<file path="src/rtl/box_slave_pkg.sv">
// Shared sizing, slot layout and FSM encoding for the AXI write-side slot receiver.
package box_slave_pkg;

  localparam int PDATA_WIDTH   = 32;
  localparam int PLENGTH_WIDTH = 4;
  localparam int PSTRB_WIDTH   = PDATA_WIDTH / 8;
  localparam int PMAX_BEATS    = 2 ** PLENGTH_WIDTH;
  localparam int PID_WIDTH     = 4;
  localparam int PADDR_WIDTH   = 32;
  localparam int PUSER_WIDTH   = 8;
  localparam int POTHER_WIDTH  = 8;

  typedef enum logic [1:0] {
    IDLE,
    DATA,
    DONE
  } slave_state_e;

  typedef struct packed {
    logic [PID_WIDTH-1:0]                awid;
    logic [PADDR_WIDTH-1:0]              awaddr;
    logic [PLENGTH_WIDTH-1:0]            awlen;
    logic [2:0]                          awsize;
    logic [1:0]                          awburst;
    logic [PUSER_WIDTH-1:0]              awuser;
    logic [POTHER_WIDTH-1:0]             other;
    logic [PMAX_BEATS*PDATA_WIDTH-1:0]   data;
    logic [PMAX_BEATS*PSTRB_WIDTH-1:0]   strb;
  } spec_slot;

endpackage

</file>
<file path="src/rtl/axi_if.sv">
// AXI write address/data channel bundle shared by box_master and box_slave.
interface axi_if;
  import box_slave_pkg::*;

  logic                     awvalid;
  logic                     awready;
  logic [PID_WIDTH-1:0]     awid;
  logic [PADDR_WIDTH-1:0]   awaddr;
  logic [PLENGTH_WIDTH-1:0] awlen;
  logic [2:0]               awsize;
  logic [1:0]               awburst;
  logic [PUSER_WIDTH-1:0]   awuser;
  logic [POTHER_WIDTH-1:0]  other;

  logic                     wvalid;
  logic                     wready;
  logic [PDATA_WIDTH-1:0]   wdata;
  logic [PSTRB_WIDTH-1:0]   wstrb;
  logic [PID_WIDTH-1:0]     wid;
  logic                     wlast;

  modport master_add (output awvalid, awid, awaddr, awlen, awsize, awburst, awuser, other,
                      input  awready);
  modport slave_add  (input  awvalid, awid, awaddr, awlen, awsize, awburst, awuser, other,
                      output awready);
  modport master_data(output wvalid, wdata, wstrb, wid, wlast, input wready);
  modport slave_data (input  wvalid, wdata, wstrb, wid, wlast, output wready);

endinterface

</file>
<file path="src/rtl/box_slave.sv">
// Receives one AXI write burst at a time, reassembles its beats into a spec_slot
// and hands it downstream while returning the matching B response.
module box_slave
  import box_slave_pkg::*;
(
  input  logic                 clk,
  input  logic                 rst_n,
  axi_if.slave_add             s_add,
  axi_if.slave_data            s_data,
  output logic                 bvalid,
  output logic [PID_WIDTH-1:0] bid,
  output logic [1:0]           bresp,
  input  logic                 bready,
  output logic                 out_valid,
  output spec_slot             out_slot,
  input  logic                 out_ready
);

  slave_state_e             state, state_nxt;
  logic [PLENGTH_WIDTH-1:0] cnt;
  logic [PLENGTH_WIDTH-1:0] beat_idx;
  logic [PLENGTH_WIDTH-1:0] cur_len;
  logic [PID_WIDTH-1:0]     cur_id;
  logic                     err;
  logic                     aw_hs, w_hs;
  logic                     last_beat, beat_err;
  logic                     out_free, b_free;

  // In IDLE a beat can only ride along with AW, so it is checked against the
  // incoming address fields rather than the latched ones.
  assign s_add.awready = (state == IDLE);
  assign s_data.wready = (state == IDLE) ? s_add.awvalid : (state == DATA);

  assign aw_hs     = s_add.awvalid && (state == IDLE);
  assign w_hs      = s_data.wvalid && ((state == IDLE) ? s_add.awvalid : (state == DATA));
  assign cur_id    = (state == IDLE) ? s_add.awid  : out_slot.awid;
  assign cur_len   = (state == IDLE) ? s_add.awlen : out_slot.awlen;
  assign beat_idx  = (state == IDLE) ? '0 : cnt;
  assign last_beat = (beat_idx == cur_len);
  assign beat_err  = (s_data.wid != cur_id) || (s_data.wlast && !last_beat);
  assign out_free  = !out_valid || out_ready;
  assign b_free    = !bvalid || bready;

  assign bid   = out_slot.awid;
  assign bresp = {err, 1'b0};

  always_ff @(posedge clk or negedge rst_n) begin
    if (!rst_n) state <= IDLE;
    else        state <= state_nxt;
  end

  always_comb begin
    state_nxt = state;
    unique case (state)
      IDLE:    if (aw_hs) state_nxt = (w_hs && last_beat) ? DONE : DATA;
      DATA:    if (w_hs && last_beat) state_nxt = DONE;
      DONE:    if (out_free && b_free) state_nxt = IDLE;
      default: state_nxt = IDLE;
    endcase
  end

  always_ff @(posedge clk or negedge rst_n) begin
    if (!rst_n) begin
      cnt       <= '0;
      err       <= 1'b0;
      out_slot  <= '0;
      out_valid <= 1'b0;
      bvalid    <= 1'b0;
    end else begin
      if (aw_hs) begin
        out_slot.awid    <= s_add.awid;
        out_slot.awaddr  <= s_add.awaddr;
        out_slot.awlen   <= s_add.awlen;
        out_slot.awsize  <= s_add.awsize;
        out_slot.awburst <= s_add.awburst;
        out_slot.awuser  <= s_add.awuser;
        out_slot.other   <= s_add.other;
        out_slot.data    <= '0;
        out_slot.strb    <= '0;
        err              <= 1'b0;
        cnt              <= '0;
      end
      // Later slice writes override the clear above when beat 0 rides with AW.
      if (w_hs) begin
        for (int i = 0; i < PMAX_BEATS; i++) begin
          if (beat_idx == PLENGTH_WIDTH'(i)) begin
            out_slot.data[i*PDATA_WIDTH +: PDATA_WIDTH] <= s_data.wdata;
            out_slot.strb[i*PSTRB_WIDTH +: PSTRB_WIDTH] <= s_data.wstrb;
          end
        end
        err <= beat_err || (err && !aw_hs);
        cnt <= last_beat ? '0 : beat_idx + PLENGTH_WIDTH'(1);
      end
      if (state != DONE && state_nxt == DONE) begin
        out_valid <= 1'b1;
        bvalid    <= 1'b1;
      end else begin
        if (out_ready) out_valid <= 1'b0;
        if (bready)    bvalid    <= 1'b0;
      end
    end
  end

endmodule

</file>
<file path="src/flat_wrapper.sv">
// flat-port wrapper written by rule: the top's interface ports become plain ports
module box_slave_flat import box_slave_pkg::*;
  (clk, rst_n, bvalid, bid, bresp, bready, out_valid, out_slot, out_ready, s_add_awvalid, s_add_awid, s_add_awaddr, s_add_awlen, s_add_awsize, s_add_awburst, s_add_awuser, s_add_other, s_add_awready, s_data_wvalid, s_data_wdata, s_data_wstrb, s_data_wid, s_data_wlast, s_data_wready);
  axi_if s_add_i ();
  axi_if s_data_i ();
  input  logic clk;
  input  logic rst_n;
  output logic bvalid;
  output logic [PID_WIDTH-1:0] bid;
  output logic [1:0] bresp;
  input  logic bready;
  output logic out_valid;
  output spec_slot out_slot;
  input  logic out_ready;
  input wire logic [$bits(s_add_i.awvalid)-1:0] s_add_awvalid;
  input wire logic [$bits(s_add_i.awid)-1:0] s_add_awid;
  input wire logic [$bits(s_add_i.awaddr)-1:0] s_add_awaddr;
  input wire logic [$bits(s_add_i.awlen)-1:0] s_add_awlen;
  input wire logic [$bits(s_add_i.awsize)-1:0] s_add_awsize;
  input wire logic [$bits(s_add_i.awburst)-1:0] s_add_awburst;
  input wire logic [$bits(s_add_i.awuser)-1:0] s_add_awuser;
  input wire logic [$bits(s_add_i.other)-1:0] s_add_other;
  output wire logic [$bits(s_add_i.awready)-1:0] s_add_awready;
  input wire logic [$bits(s_data_i.wvalid)-1:0] s_data_wvalid;
  input wire logic [$bits(s_data_i.wdata)-1:0] s_data_wdata;
  input wire logic [$bits(s_data_i.wstrb)-1:0] s_data_wstrb;
  input wire logic [$bits(s_data_i.wid)-1:0] s_data_wid;
  input wire logic [$bits(s_data_i.wlast)-1:0] s_data_wlast;
  output wire logic [$bits(s_data_i.wready)-1:0] s_data_wready;
  assign s_add_i.awvalid = s_add_awvalid;
  assign s_add_i.awid = s_add_awid;
  assign s_add_i.awaddr = s_add_awaddr;
  assign s_add_i.awlen = s_add_awlen;
  assign s_add_i.awsize = s_add_awsize;
  assign s_add_i.awburst = s_add_awburst;
  assign s_add_i.awuser = s_add_awuser;
  assign s_add_i.other = s_add_other;
  assign s_add_awready = s_add_i.awready;
  assign s_data_i.wvalid = s_data_wvalid;
  assign s_data_i.wdata = s_data_wdata;
  assign s_data_i.wstrb = s_data_wstrb;
  assign s_data_i.wid = s_data_wid;
  assign s_data_i.wlast = s_data_wlast;
  assign s_data_wready = s_data_i.wready;
  box_slave u_core (.clk(clk), .rst_n(rst_n), .s_add(s_add_i), .s_data(s_data_i), .bvalid(bvalid), .bid(bid), .bresp(bresp), .bready(bready), .out_valid(out_valid), .out_slot(out_slot), .out_ready(out_ready));
endmodule
</file>
<file path="config.mk">
export PLATFORM = asap7
export DESIGN_NAME = box_slave_flat
export DESIGN_NICKNAME = d
export VERILOG_FILES = /design/src/rtl/box_slave_pkg.sv /design/src/rtl/axi_if.sv /design/src/rtl/box_slave.sv /design/src/flat_wrapper.sv
export SDC_FILE = /design/constraint.sdc
export NUM_CORES = 1
export LEC_CHECK = 0
export ABC_AREA = 1
export BUFFER_PORTS_ARGS = -buffer_cell BUFx2_ASAP7_75t_R
export CAP_MARGIN = 20
export CORE_ASPECT_RATIO = 0.6
export CORE_MARGIN = 1.5
export CORE_UTILIZATION = 57
export CORNER = WC
export DETAILED_ROUTE_END_ITERATION = 10
export GPL_TIMING_DRIVEN = 0
export PLACE_DENSITY = 0.93
export RECOVER_POWER = 100
export SLEW_MARGIN = 40
export SYNTH_ARGS = -nofsm -noshare
export SYNTH_HDL_FRONTEND = slang
export SYNTH_SLANG_ARGS = --single-unit
</file>
<file path="constraint.sdc">
# times in ps, capacitances in fF
create_clock -name clk -period 641 [get_ports clk]
set_input_delay 96.15 -clock clk [delete_from_list [all_inputs] [get_ports clk]]
set_output_delay 96.15 -clock clk [all_outputs]
set_load 1 [all_outputs]
</file>
======== Word level (Yosys, flattened, before mapping) ========
Index checks and enable logic that the tools add are counted.
word-level totals
  memory bits (writable) .................. 0
  output and inout port bits .............. 647
  ROM bits ................................ 0
  latch bits .............................. 0
  input port bits ......................... 108
  flip-flop bits (word level) ............. 646
  memories kept ........................... 0
  logic and storage cells ................. 108
operators by class
  divide/modulo/power cells ............... 0
  multipliers ............................. 0
  order comparisons ....................... 0
  reduce and logical (&&, ||, !) cells .... 20
  muxes and demuxes ....................... 52
  bitwise gates (word level) .............. 0
  $add $sub $neg .......................... 1
  equal/unequal tests ..................... 21
  shift-type cells ........................ 0
operators by type and width
  cell                                                                   count
  576-bit 2-to-1 mux                                                     2
  32-bit 2-to-1 mux                                                      16
  4-bit 2-to-1 mux                                                       22
  4-bit equality test, second input constant                             8
  4-bit by 3-bit equality test with 1-bit output, second input constant  4
  4-bit by 2-bit equality test with 1-bit output, second input constant  2
  2-bit 2-to-1 mux                                                       4
  1-bit logical AND                                                      7
  1-bit 2-to-1 mux                                                       7
  2-bit one-hot mux with 3 select lines                                  1
  2-bit nonzero test                                                     3
  4-bit by 1-bit adder with 4-bit output, second input constant          1
  2-bit equality test, second input constant                             2
  4-bit by 1-bit equality test with 1-bit output, second input constant  1
  4-bit equality test                                                    1
  1-bit zero test                                                        4
  4-bit zero test                                                        1
  1-bit logical OR                                                       4
  4-bit inequality test                                                  1
  2-bit by 1-bit equality test with 1-bit output, second input constant  1
  2-bit zero test                                                        1
  2-bit inequality test, second input constant                           1

======== Depth between registers and ports, before layout ========
Gate-level depths: netlist (run 1).
  depth after elaboration ................. 10
  gate-level depth with buffers ........... 12
  mapped depth without buffers ............ 8

======== Worst setup path after synthesis (run 1) ========
OpenSTA, ideal clock, no wires.
  kind .................................... register to register
  from .................................... reg u_core.state[1]
  to ...................................... reg, netlist name u_core.out_slot[418]
  period minus slack after synthesis ...... 465.3 ps
  buffers on the path ..................... 3
  path slack .............................. 175.7 ps
  required time ........................... 601.9 ps
  setup time .............................. 39.1 ps
  stages on the path, launching flop included .. 9
  arrival time ............................ 426.2 ps
  path through ............................ DFFASRHQNx1 -> NAND2x2 -> AND3x4 -> INVx1 -> BUFx2 -> OR4x1 -> BUFx6f -> BUFx6f -> OAI21x1
on the way
  cells in the longest elaborated chain, start to end .. 5
  elaborated cells on any way between the ends .. 10
  those cells by class .................... eq/ne: 2; mux: 5; reduce/logical: 3
RTL lines
  item                                                       line                                               source
  start: declaration                                         box_slave.sv:19                                    slave_state_e state, state_nxt;
  start signal: assignment                                   box_slave.sv:49                                    else state <= state_nxt;
  2-bit zero test                                            box_slave.sv:34, box_slave.sv:35, box_slave.sv:38
  4-bit 2-to-1 mux or 1-bit logical AND (tied branches)      box_slave.sv:38, box_slave.sv:34
  4-bit equality test or 576-bit 2-to-1 mux (tied branches)  box_slave.sv:86, box_slave.sv:70
  32-bit 2-to-1 mux                                          box_slave.sv:86                                    if (beat_idx == PLENGTH_WIDTH'(i)) begin
  576-bit 2-to-1 mux *                                       box_slave.sv:84                                    if (w_hs) begin
Mark *: on every way between the ends. The rest lies on a longest branch, timed or not.
A chain may end at the register's enable or synchronous reset.

======== Final worst setup path (run 1) ========
  from .................................... reg u_core.state[1]
  to ...................................... reg, netlist name u_core.out_slot[60]
on the way
  cells in the longest elaborated chain, start to end .. 5
  elaborated cells on any way between the ends .. 10
  those cells by class .................... eq/ne: 2; mux: 5; reduce/logical: 3
RTL lines
  item                                                       line
  2-bit zero test                                            box_slave.sv:34, box_slave.sv:35, box_slave.sv:38
  4-bit 2-to-1 mux or 1-bit logical AND (tied branches)      box_slave.sv:38, box_slave.sv:34
  4-bit equality test or 576-bit 2-to-1 mux (tied branches)  box_slave.sv:86, box_slave.sv:70
  4-bit 2-to-1 mux                                           box_slave.sv:86
  576-bit 2-to-1 mux *                                       box_slave.sv:84
Marked as above.

==> impl_results.md, run 1 <==
- Result of the run: finished, violations left
- Failing checks: max-slew violations
- Clock buffers created by TritonCTS: 34
- Startpoint of the most critical register-to-register path: u_core.state[1]$_DFF_PN0_
- Most common cell after layout, fill and taps aside: BUFx2_ASAP7_75t_R
- Antenna cells: 0
- Max FO, Critical Path: 10
- Total of cells resized after clock tree synthesis: 0
- Die area: between 1000 and 1500 um^2
- Global router's overall resource usage: 16.5%
- DRT Wirelength: ~15 mm
- Number of max-slew violations in the final report: 36
- Count of unresolved DRC violations after routing: 0
- Standard cell core area: 850 um^2
- Count of boundary I/O pins: between 700 and 800
- Power after layout: 4.59 mW
- Number of violations reported at the end of detailed-routing iteration 0: slightly above 1k
- Remaining number of nets flagged by the antenna check after routing: 0
- Worst path depth: 11
- Maximum number of pins on one net before global-route repair: 46
- Number of cells in the design after placement: between 5k and 6k
- CP dominant cell by count: BUFx2_ASAP7_75t_R
- Master cell of the clock root buffer: BUFx8_ASAP7_75t_R
- CP Cell Sequence: BUFx2, OA21x2, BUFx2, NAND2x1, BUFx2, INVx2, AND4x1, BUFx6f, BUFx2, NAND2x1, OAI21x1
- Peak ir drop on the vdd network: 0.00788 V
- Crit path max-delay cell type: DFFASRHQNx1_ASAP7_75t_R
- Layout Cells excl Fill: between 5k and 6k
- Detail Placement HPWL: 11.4 mm
- Hold violation total from the final report: 0
- Number of warnings reported in the yosys synthesis log: 1
- Average wire per cell in the routed design: 2.81 um
- Clock tree from TritonCTS: done
- Summed instance area of the synthesized netlist: slightly below 500 um^2
- Number of global-route vias before repair: approximately 35k
- Critical setup path kind: register to register
- Peak Freq: 1610 MHz
- Sequential element share of the synthesized area: roughly 50%
- Transition time at the pin with the least slew margin: roughly 330 ps
- # H-tree levels: 2
- Gr ovfl total: 0
- Sort of element at the start of the critical path: register
- Data arrival time of the critical path: between 700 and 800 ps
- Commonest cells after routing, fill and taps aside: BUFx2_ASAP7_75t_R, NOR2x1_ASAP7_75t_R, INVx1_ASAP7_75t_R, DFFASRHQNx1_ASAP7_75t_R, TIEHIx1_ASAP7_75t_R
- PD cells: 7600 nW/um^2
- Total of flip-flops plus latches after synthesis: 646
- First-pass GRT wire length: 21.6 mm
- Data required time of the critical path: 739 ps
- Routability cong.: 0.616
- Worst min path class: input port to asynchronous set/reset pin
- Row count: 83
- Proportion of layout cells with a drive suffix above 1: around a quarter
- Clock transition time at the flip-flop clock pins of the worst setup and hold paths: 25 ps
- Setup slack at placement: between 70 and 80 ps
- Overall die width: just over 40 um
- Die height: 25.8 um
- # port buffers: approximately 750
- Reported leakage power: between 6000 and 7000 nW
- Worst setup skew after layout: between 10 and 15 ps
- CP Capture Point: u_core.out_slot[60]$_DFF_PN0_
- Average cell area after synthesis: between 0.1 and 0.15 um^2
- R2R setup slack: around 22 ps
- Latest clock arrival within the worst-skew pair: 134 ps
- Maximum number of buffers from clock root to sink: 3
- Finished Core Util: 71.1%
- Type of destination of the critical path: register
- Unrepaired setup endpoints after global routing: no
- Delay of the slowest cell on the worst path: 117 ps
- First drt pass iteration count: 5
- Placed inst area: around 590 um^2
- Destination of the worst register-to-register timing path: u_core.out_slot[60]$_DFF_PN0_
- Period minus WS final: 619 ps
- Origin of the worst setup path: u_core.state[1]$_DFF_PN0_
- WP buf/inv: 6
- Final critical-path setup slack: 21.8 ps
- Max-cap viol count: 0
- Final TNS setup: 0 ps
- Number of vias per cell: 7.36
- Worst path top cell family by delay: buffers and inverters
- Count of final setup violators: 0
- Count of cell types in the netlist: 27
- Crit share post-route: slightly below 100%
- Post-synthesis cell count: 3569
- Area Growth Syn to Fin: 22.6%
- Slew HR: -1.86%
- Tightest hold margin: 8.96 ps
- Number of vias after detailed routing: 39.4k
- Number of clock sinks seen by CTS: 646
- Cells on worst reg2reg path: 11
- Initial standard-cell utilization of the core: 58.0%
- Final design area excluding fillers: around 600 um^2
- Net count of the finished layout: 5232
## worst reg2reg max path: stages (launching register included)
cell and delay [ps]:
DFFASRHQNx1_ASAP7_75t_R 117, BUFx2_ASAP7_75t_R 46, OA21x2_ASAP7_75t_R 31, BUFx2_ASAP7_75t_R 33, NAND2x1_ASAP7_75t_R 42, BUFx2_ASAP7_75t_R 65, INVx2_ASAP7_75t_R 24, AND4x1_ASAP7_75t_R 56
BUFx6f_ASAP7_75t_R 43, BUFx2_ASAP7_75t_R 72, NAND2x1_ASAP7_75t_R 36, OAI21x1_ASAP7_75t_R 19
## routing by layer
layer  track usage (%)  wire (um)  vias up  share of wire, %
M6              0.0752          9        0             0.060
M4                6.53       2660      823                18
M5                4.18        743       12               4.9
M2                37.2       4370    20958                29
M7                   0          0        -                 0
M1                   -          -    13043                 -
M3                33.6       7270     4586                48
## cell type report
class,instances,area [um^2]
Timing Repair Buffer,874,66.3
Sequential cell,646,245
Tap cell,208,6.07
Inverter,698,30.6
Fill cell,3777,245
Clock inverter,12,1.33
Clock buffer,49,12.7
Multi-Input combinational cell,1955,188
Buffer,268,25.6
Tie cell,647,28.3
## power breakdown
part | switching, mW | internal, mW
sequential | 0.304 | 1.38
combinational | 1.22 | 1.02
clock | 0.329 | 0.331
## logic make-up after synthesis
kind of cell	after synthesis	synth area share (%)
AO/OA/AOI/OAI	780	16.4
buffers and inverters	966	11.7
AND/OR/NAND/NOR	1172	22.2
other	2	0.0177
XOR/XNOR	3	0.0976
flip-flops	646	49.7
## worst min path at each step
stage,start,to,slack [ps],cells past startpoint
6_report,rst_n,u_core.out_slot[136]$_DFF_PN0_,9,3
5_1_grt,rst_n,u_core.out_slot[135]$_DFF_PN0_,0.4,3
4_1_cts,rst_n,u_core.out_slot[131]$_DFF_PN0_,4,3
3_5_place_dp,rst_n,u_core.out_slot[136]$_DFF_PN0_,95,1
3_3_place_gp,u_core.out_slot[574]$_DFF_PN0_,u_core.out_slot[574]$_DFF_PN0_,102,2
2_1_floorplan,rst_n,u_core.bid[0]$_DFFE_PN0P_,68,0
## repair_timing
item	in CTS	in global routing
setup buffers	0	3
endpoints found under the hold margin	144	0
hold buffers	102	0
setup endpoints to repair	0	1
## sequential cells by signal (all words and copies together) (netlist names)
name and cells:
u_core.out_slot 633, u_core.bid 4, u_core.cnt 4, u_core.state 2, u_core.bvalid 1, u_core.err 1
u_core.out_valid 1
## cell usage after synthesis
library cell	n	share of area, %
NOR2x1_ASAP7_75t_R	866	15
INVx1_ASAP7_75t_R	696	6.2
DFFASRHQNx1_ASAP7_75t_R	646	50
OAI21x1_ASAP7_75t_R	406	9.6
AO21x1_ASAP7_75t_R	354	6.3
NAND2x1_ASAP7_75t_R	164	2.9
BUFx2_ASAP7_75t_R	158	2.3
NAND2x2_ASAP7_75t_R	106	3.1
BUFx3_ASAP7_75t_R	41	0.73
BUFx4f_ASAP7_75t_R	30	0.71
BUFx12f_ASAP7_75t_R	24	1.3
AOI21x1_ASAP7_75t_R	17	0.40
BUFx6f_ASAP7_75t_R	15	0.44
OR3x1_ASAP7_75t_R	10	0.18
OR4x1_ASAP7_75t_R	8	0.17
AND2x2_ASAP7_75t_R	5	0.089
AND3x1_ASAP7_75t_R	5	0.089
NAND3x1_ASAP7_75t_R	4	0.13
OA21x2_ASAP7_75t_R	3	0.062
INVx2_ASAP7_75t_R	2	0.024
OR2x2_ASAP7_75t_R	2	0.035
XOR2x2_ASAP7_75t_R	2	0.065
AND3x4_ASAP7_75t_R	1	0.041
AND4x1_ASAP7_75t_R	1	0.021
TIEHIx1_ASAP7_75t_R	1	0.0089
TIELOx1_ASAP7_75t_R	1	0.0089
XNOR2x2_ASAP7_75t_R	1	0.033
No activity file was read; power rests on OpenSTA's default activity.
==> inputs of run 2 (changes only) <==
--- a/config.mk
+++ b/config.mk
@@ -15,8 +15,6 @@
 export DETAILED_ROUTE_END_ITERATION = 10
 export GPL_TIMING_DRIVEN = 0
 export PLACE_DENSITY = 0.93
-export RECOVER_POWER = 100
-export SLEW_MARGIN = 40
 export SYNTH_ARGS = -nofsm -noshare
 export SYNTH_HDL_FRONTEND = slang
 export SYNTH_SLANG_ARGS = --single-unit
==> impl_results.md, run 2 (synthesis results as in run 1) <==
- # port buffers: 753
- Clock transition time at the flip-flop clock pins of the worst setup and hold paths: 25 ps
- Master cell of the clock root buffer: BUFx8_ASAP7_75t_R
- Clock buffers created by TritonCTS: 34
- Average wire per cell in the routed design: 2.83 um
- Unrepaired setup endpoints after global routing: no
- Area Growth Syn to Fin: 23.4%
- Maximum number of pins on one net before global-route repair: 76
- Number of violations reported at the end of detailed-routing iteration 0: 1020
- Setup slack at placement: about 73 ps
- Layout Cells excl Fill: about 5.3k
- Worst setup skew after layout: 11.4 ps
- Destination of the worst register-to-register timing path: u_core.out_slot[552]$_DFF_PN0_
- Most common cell after layout, fill and taps aside: BUFx2_ASAP7_75t_R
- Slew HR: roughly a third
- Clock tree from TritonCTS: done
- Routability cong.: approximately 0.6
- Area of the multi-input gates: 190 um^2
- Overall die width: 41.0 um
- Remaining number of nets flagged by the antenna check after routing: 0
- Gr ovfl total: 0
- Number of cells in the design after placement: 5184
- Initial standard-cell utilization of the core: between 50% and 60%
- Number of max-slew violations in the final report: 0
- Period minus WS final: around 620 ps
- Origin of the worst setup path: u_core.state[1]$_DFF_PN0_
- Count of unresolved DRC violations after routing: 0
- Standard cell core area: 850 um^2
- Number of flip-flops under the largest register name: 633
- M2 routing resource usage after global routing: 37.0%
- Cells on worst reg2reg path: 12
- Global router's overall resource usage: 16.6%
- Maximum number of buffers from clock root to sink: 3
- Number of vias per cell: 7.37
- Peak Freq: 1610 MHz
- Placed inst area: 586 um^2
- First drt pass iteration count: 5
- Max-cap viol count: 0
- Max FO, Critical Path: 10
- Sort of element at the start of the critical path: register
- Die height: 25.8 um
- Type of destination of the critical path: output pin
- Data required time of the critical path: 545 ps
- Startpoint of the most critical register-to-register path: u_core.state[1]$_DFF_PN0_
- Peak ir drop on the vdd network: 0.00777 V
- R2R setup slack: 75 ps
- Die area: about 1100 um^2
- GR Util M3: approximately a third
- Net count of the finished layout: 5226
- Reported leakage power: 6990 nW
- Row count: 83
- Latest clock arrival within the worst-skew pair: 133 ps
- Number of filler instances in the final layout: 3783
- Global routing M4 resource utilization: 6.93%
- Register cell area after layout: 245 um^2
- CP Capture Point: s_add_awready
- Proportion of layout cells with a drive suffix above 1: roughly a quarter
- Power after layout: around 4.6 mW
- Worst min path class: input port to register
- Gr busiest metal: M2
- Hold violation total from the final report: 0
- Final critical-path setup slack: 20.2 ps
- Result of the run: finished clean
- # H-tree levels: 2
- Crit share post-route: between 90% and 100%
- Detail Placement HPWL: about 11 mm
- First-pass GRT wire length: around 22 mm
- Commonest cells after routing, fill and taps aside: BUFx2_ASAP7_75t_R, NOR2x1_ASAP7_75t_R, INVx1_ASAP7_75t_R, DFFASRHQNx1_ASAP7_75t_R, TIEHIx1_ASAP7_75t_R
- Reg with most FFs: u_core.out_slot
- Final design area excluding fillers: 608 um^2
- Transition time at the pin with the least slew margin: 211 ps
- Data arrival time of the critical path: 525 ps
- Number of global-route vias before repair: 34.6k
- Total of cells resized after clock tree synthesis: 0
- PD cells: between 7000 and 8000 nW/um^2
- Antenna cells: 0
- Number of clock sinks seen by CTS: 646
- Critical setup path kind: register to output pin
- Count of boundary I/O pins: 755
- Count of final setup violators: 0
- Number of vias after detailed routing: 39.4k
- DRT Wirelength: approximately 15 mm
run 2: worst min-delay path by stage:
| stage | from | end | slack [ps] | cells past startpoint |
|---|---|---|---|---|
| floorplan | rst_n | u_core.bid[0]$_DFFE_PN0P_ | 68 | 0 |
| global placement | u_core.out_slot[574]$_DFF_PN0_ | u_core.out_slot[574]$_DFF_PN0_ | 102 | 2 |
| detailed placement | u_core.out_slot[572]$_DFF_PN0_ | u_core.out_slot[572]$_DFF_PN0_ | 102 | 2 |
| CTS | s_data_wstrb[0] | u_core.out_slot[60]$_DFF_PN0_ | 2 | 3 |
| global route | s_data_wstrb[0] | u_core.out_slot[60]$_DFF_PN0_ | 3 | 3 |
| finish | s_data_wstrb[0] | u_core.out_slot[60]$_DFF_PN0_ | 10 | 3 |
run 2: report_power, final:
group	internal, mW	switching [mW]	total (mW)
combinational	1.03	1.23	2.27
sequential	1.38	0.305	1.68
clock	0.338	0.327	0.666
run 2: timing repair:
action	4_1_cts	5_1_grt
endpoints found under the setup margin	0	1
setup buffers	0	4
hold buffers	102	0
hold endpoints to repair	150	0
run 2: critical path, stage by stage (launching register included):
cell and delay [ps]:
DFFASRHQNx1_ASAP7_75t_R 119, NAND2x2_ASAP7_75t_R 52, INVx1_ASAP7_75t_R 42, BUFx2_ASAP7_75t_R 65
BUFx2_ASAP7_75t_R 63, BUFx2_ASAP7_75t_R 41
run 2: stage by stage:
stage	hold slack, ps	TNS, ps	utilization, %
6_report	10.3	0	71.6
3_5_place_dp	102	0	69.0
2_1_floorplan	67.9	0	-
3_3_place_gp	102	-962331	68.5
4_1_cts	2.26	0	71.6
5_1_grt	2.89	0	71.6
run 2: area by class of cell:
| class | count | area share, % |
|---|---|---|
| Clock inverter | 8 | 0.199 |
| Inverter | 698 | 5.02 |
| Multi-Input combinational cell | 1955 | 31.3 |
| Tie cell | 647 | 4.65 |
| Buffer | 268 | 4.45 |
| Tap cell | 208 | 0.997 |
| Clock buffer | 51 | 2.15 |
| Timing Repair Buffer | 868 | 11.0 |
| Sequential cell | 646 | 40.3 |
run 2: metal layers:
layer | wire (um) | vias up
M1 | - | 13029
M4 | 2750 | 783
M3 | 7360 | 4568
M6 | 3 | 0
M7 | 0 | -
M2 | 4350 | 21015
M5 | 670 | 4
==> inputs of run 3 (changes only) <==
--- a/config.mk
+++ b/config.mk
@@ -15,6 +15,7 @@
 export DETAILED_ROUTE_END_ITERATION = 10
 export GPL_TIMING_DRIVEN = 0
 export PLACE_DENSITY = 0.93
+export REMOVE_ABC_BUFFERS = 1
 export SYNTH_ARGS = -nofsm -noshare
 export SYNTH_HDL_FRONTEND = slang
 export SYNTH_SLANG_ARGS = --single-unit
==> impl_results.md, run 3 (synthesis results as in run 1) <==
- Result of the run: finished, violations left
- Failing checks: max-slew violations, negative setup slack
- Count of final setup violators: 45
- Number of max-slew violations in the final report: 16
- Standard cell core area: between 800 and 900 um^2
- Data required time of the critical path: 729 ps
- Area Growth Syn to Fin: 26.2%
- Antenna cells: 0
- PD cells: approximately 7600 nW/um^2
- Finished Core Util: 73.2%
- Crit path max-delay cell type: DFFASRHQNx1_ASAP7_75t_R
- Clock transition time at the flip-flop clock pins of the worst setup and hold paths: 29 ps
- Hold violation total from the final report: 0
- Power after layout: 4.71 mW
- Count of boundary I/O pins: 755
- Startpoint of the most critical register-to-register path: u_core.state[0]$_DFF_PN0_
- Slew HR: -0.966%
- Layout Cells excl Fill: ~5.4k
- Routed wire length on M3: roughly 7.3 mm
- Crit share post-route: 102%
- Remaining number of nets flagged by the antenna check after routing: 0
- Average wire per cell in the routed design: 2.66 um
- Row count: 83
- Number of vias after detailed routing: 38.3k
- Global router's overall resource usage: 15.4%
- Max-cap viol count: 0
- # port buffers: approximately 750
- Number of global-route vias before repair: 34.4k
- Number of cells in the design after placement: around 5.1k
- Source of the worst hold timing path: s_add_awaddr[7]
- Worst min path class: input port to register
- Number of clock sinks seen by CTS: approximately 650
- Transition time at the pin with the least slew margin: ~320 ps
- DRT Wirelength: about 14 mm
- Maximum number of buffers from clock root to sink: 3
- Period minus WS final: 656 ps
- Number of violations reported at the end of detailed-routing iteration 0: 993
- Data arrival time of the critical path: 744 ps
- Most common cell after layout, fill and taps aside: BUFx2_ASAP7_75t_R
- Max FO, Critical Path: 74
- Master cell of the clock root buffer: BUFx8_ASAP7_75t_R
- CP Cell Sequence: BUFx6f, AND3x4, BUFx6f, BUFx16f, BUFx16f, BUFx8, NOR2x1, NAND2x1, OAI21x1
- Die area: ~1100 um^2
- First drt pass iteration count: 6
- Peak Freq: 1530 MHz
- Overall die width: between 40 and 50 um
- Delay of the slowest cell on the worst path: 116 ps
- Origin of the worst setup path: u_core.state[0]$_DFF_PN0_
- Reported leakage power: 7610 nW
- # H-tree levels: 2
- Net count of the finished layout: 5226
- Initial standard-cell utilization of the core: approximately three fifths
- Worst setup skew after layout: 15.4 ps
- Reg with most FFs: u_core.out_slot
- Maximum number of pins on one net before global-route repair: 71
- Number of vias per cell: 7.16
- First-pass GRT wire length: 20.5 mm
- Unrepaired setup endpoints after global routing: yes
- Sort of element at the start of the critical path: register
- Number of flip-flops under the largest register name: 633
- Detail Placement HPWL: 10.3 mm
- Peak ir drop on the vdd network: 0.00808 V
- Critical setup path kind: register to register
- Routability cong.: 0.574
- Total routed wire length on the M2 layer: roughly 3.6 mm
- Clock tree from TritonCTS: done
- Proportion of layout cells with a drive suffix above 1: 25.9%
- Die height: 25.8 um
- Latest clock arrival within the worst-skew pair: 137 ps
- Count of unresolved DRC violations after routing: 0
- Clock buffers created by TritonCTS: 34
- Gr ovfl total: 0
- Setup slack at placement: -262 ps
- Total M4 wirelength after detailed routing: between 2 and 2.5 mm
- Commonest cells after routing, fill and taps aside: BUFx2_ASAP7_75t_R, NOR2x1_ASAP7_75t_R, INVx1_ASAP7_75t_R, DFFASRHQNx1_ASAP7_75t_R, TIEHIx1_ASAP7_75t_R
- Placed inst area: 595 um^2
- Final critical-path setup slack: -14.6 ps
- Final design area excluding fillers: between 600 and 700 um^2
- Type of destination of the critical path: register
==> run 3: cell count changes in the layout (fill, tap and decap cells not counted), moves of 7 or more <==
| cell | delta |
|---|---|
| BUFx8_ASAP7_75t_R | +8 |
| BUFx2_ASAP7_75t_R | -113 |
| BUFx16f_ASAP7_75t_R | +19 |
| BUFx3_ASAP7_75t_R | -36 |
| BUFx4f_ASAP7_75t_R | -30 |
| OR3x1_ASAP7_75t_R | -7 |
| BUFx6f_ASAP7_75t_R | +161 |
| BUFx12f_ASAP7_75t_R | -15 |
| OR3x2_ASAP7_75t_R | +7 |
==> run 3: where the power goes <==
part,internal (mW),switching (mW),total [mW]
Combinational,1.10,1.24,2.35
Clock,0.343,0.328,0.671
Sequential,1.38,0.303,1.68
==> run 3: cell type report <==
cell class,count,area (um^2)
Clock buffer,50,13.2
Clock inverter,10,1.17
Fill cell,3064,228
Inverter,698,30.7
Multi-Input combinational cell,1958,191
Sequential cell,646,245
Tap cell,208,6.07
Tie cell,647,28.3
Timing Repair Buffer,1133,106
==> run 3: through the flow <==
step / hold slack (ps) / TNS [ps]
after floorplan: 67.9 / -2784980
after global placement: 102 / -4384990
after detailed placement: 102 / -47199
after CTS: 9.03 / -164
after global routing: 5.19 / -201
final: 13.9 / -167
==> run 3: worst max-delay path, delay by kind of cell, from the launching register on <==
| family | cells | cell delay, ps |
|---|---|---|
| simple gates | 3 | 89 |
| compound gates | 1 | 13 |
| flops | 1 | 116 |
| buf+inv | 5 | 295 |
==> run 3: worst paths after layout <==
kind                            slack [ps]                               end  depth (start not counted)
min in group asynchronous               15    u_core.out_slot[384]$_DFF_PN0_                          3
worst min register to register         102     u_core.out_slot[60]$_DFF_PN0_                          2
worst max-delay path                   -15     u_core.out_slot[88]$_DFF_PN0_                          9
worst max register to register         -15     u_core.out_slot[88]$_DFF_PN0_                          9
worst min-delay path                    14  u_core.out_slot[608]$_DFFE_PN0P_                          3
max in group asynchronous              243     u_core.out_slot[75]$_DFF_PN0_                          7
==> run 3: what timing repair did <==
item,4_1_cts,5_1_grt
setup buffers,26,42
resized for setup,12,28
hold endpoints to repair,134,0
gates cloned,4,2
pin swaps,8,12
setup endpoints to repair,543,127
hold buffers,102,0
==> run 3: routing by layer <==
metal | global-route usage (%) | part of all wire, % | vias to the layer above
M7 | 0 | 0 | -
M3 | 33.4 | 51 | 4061
M2 | 31.6 | 25 | 20342
M4 | 5.51 | 17 | 842
M1 | - | - | 13034
M6 | 0 | 0.042 | 0
M5 | 4.96 | 6.4 | 10
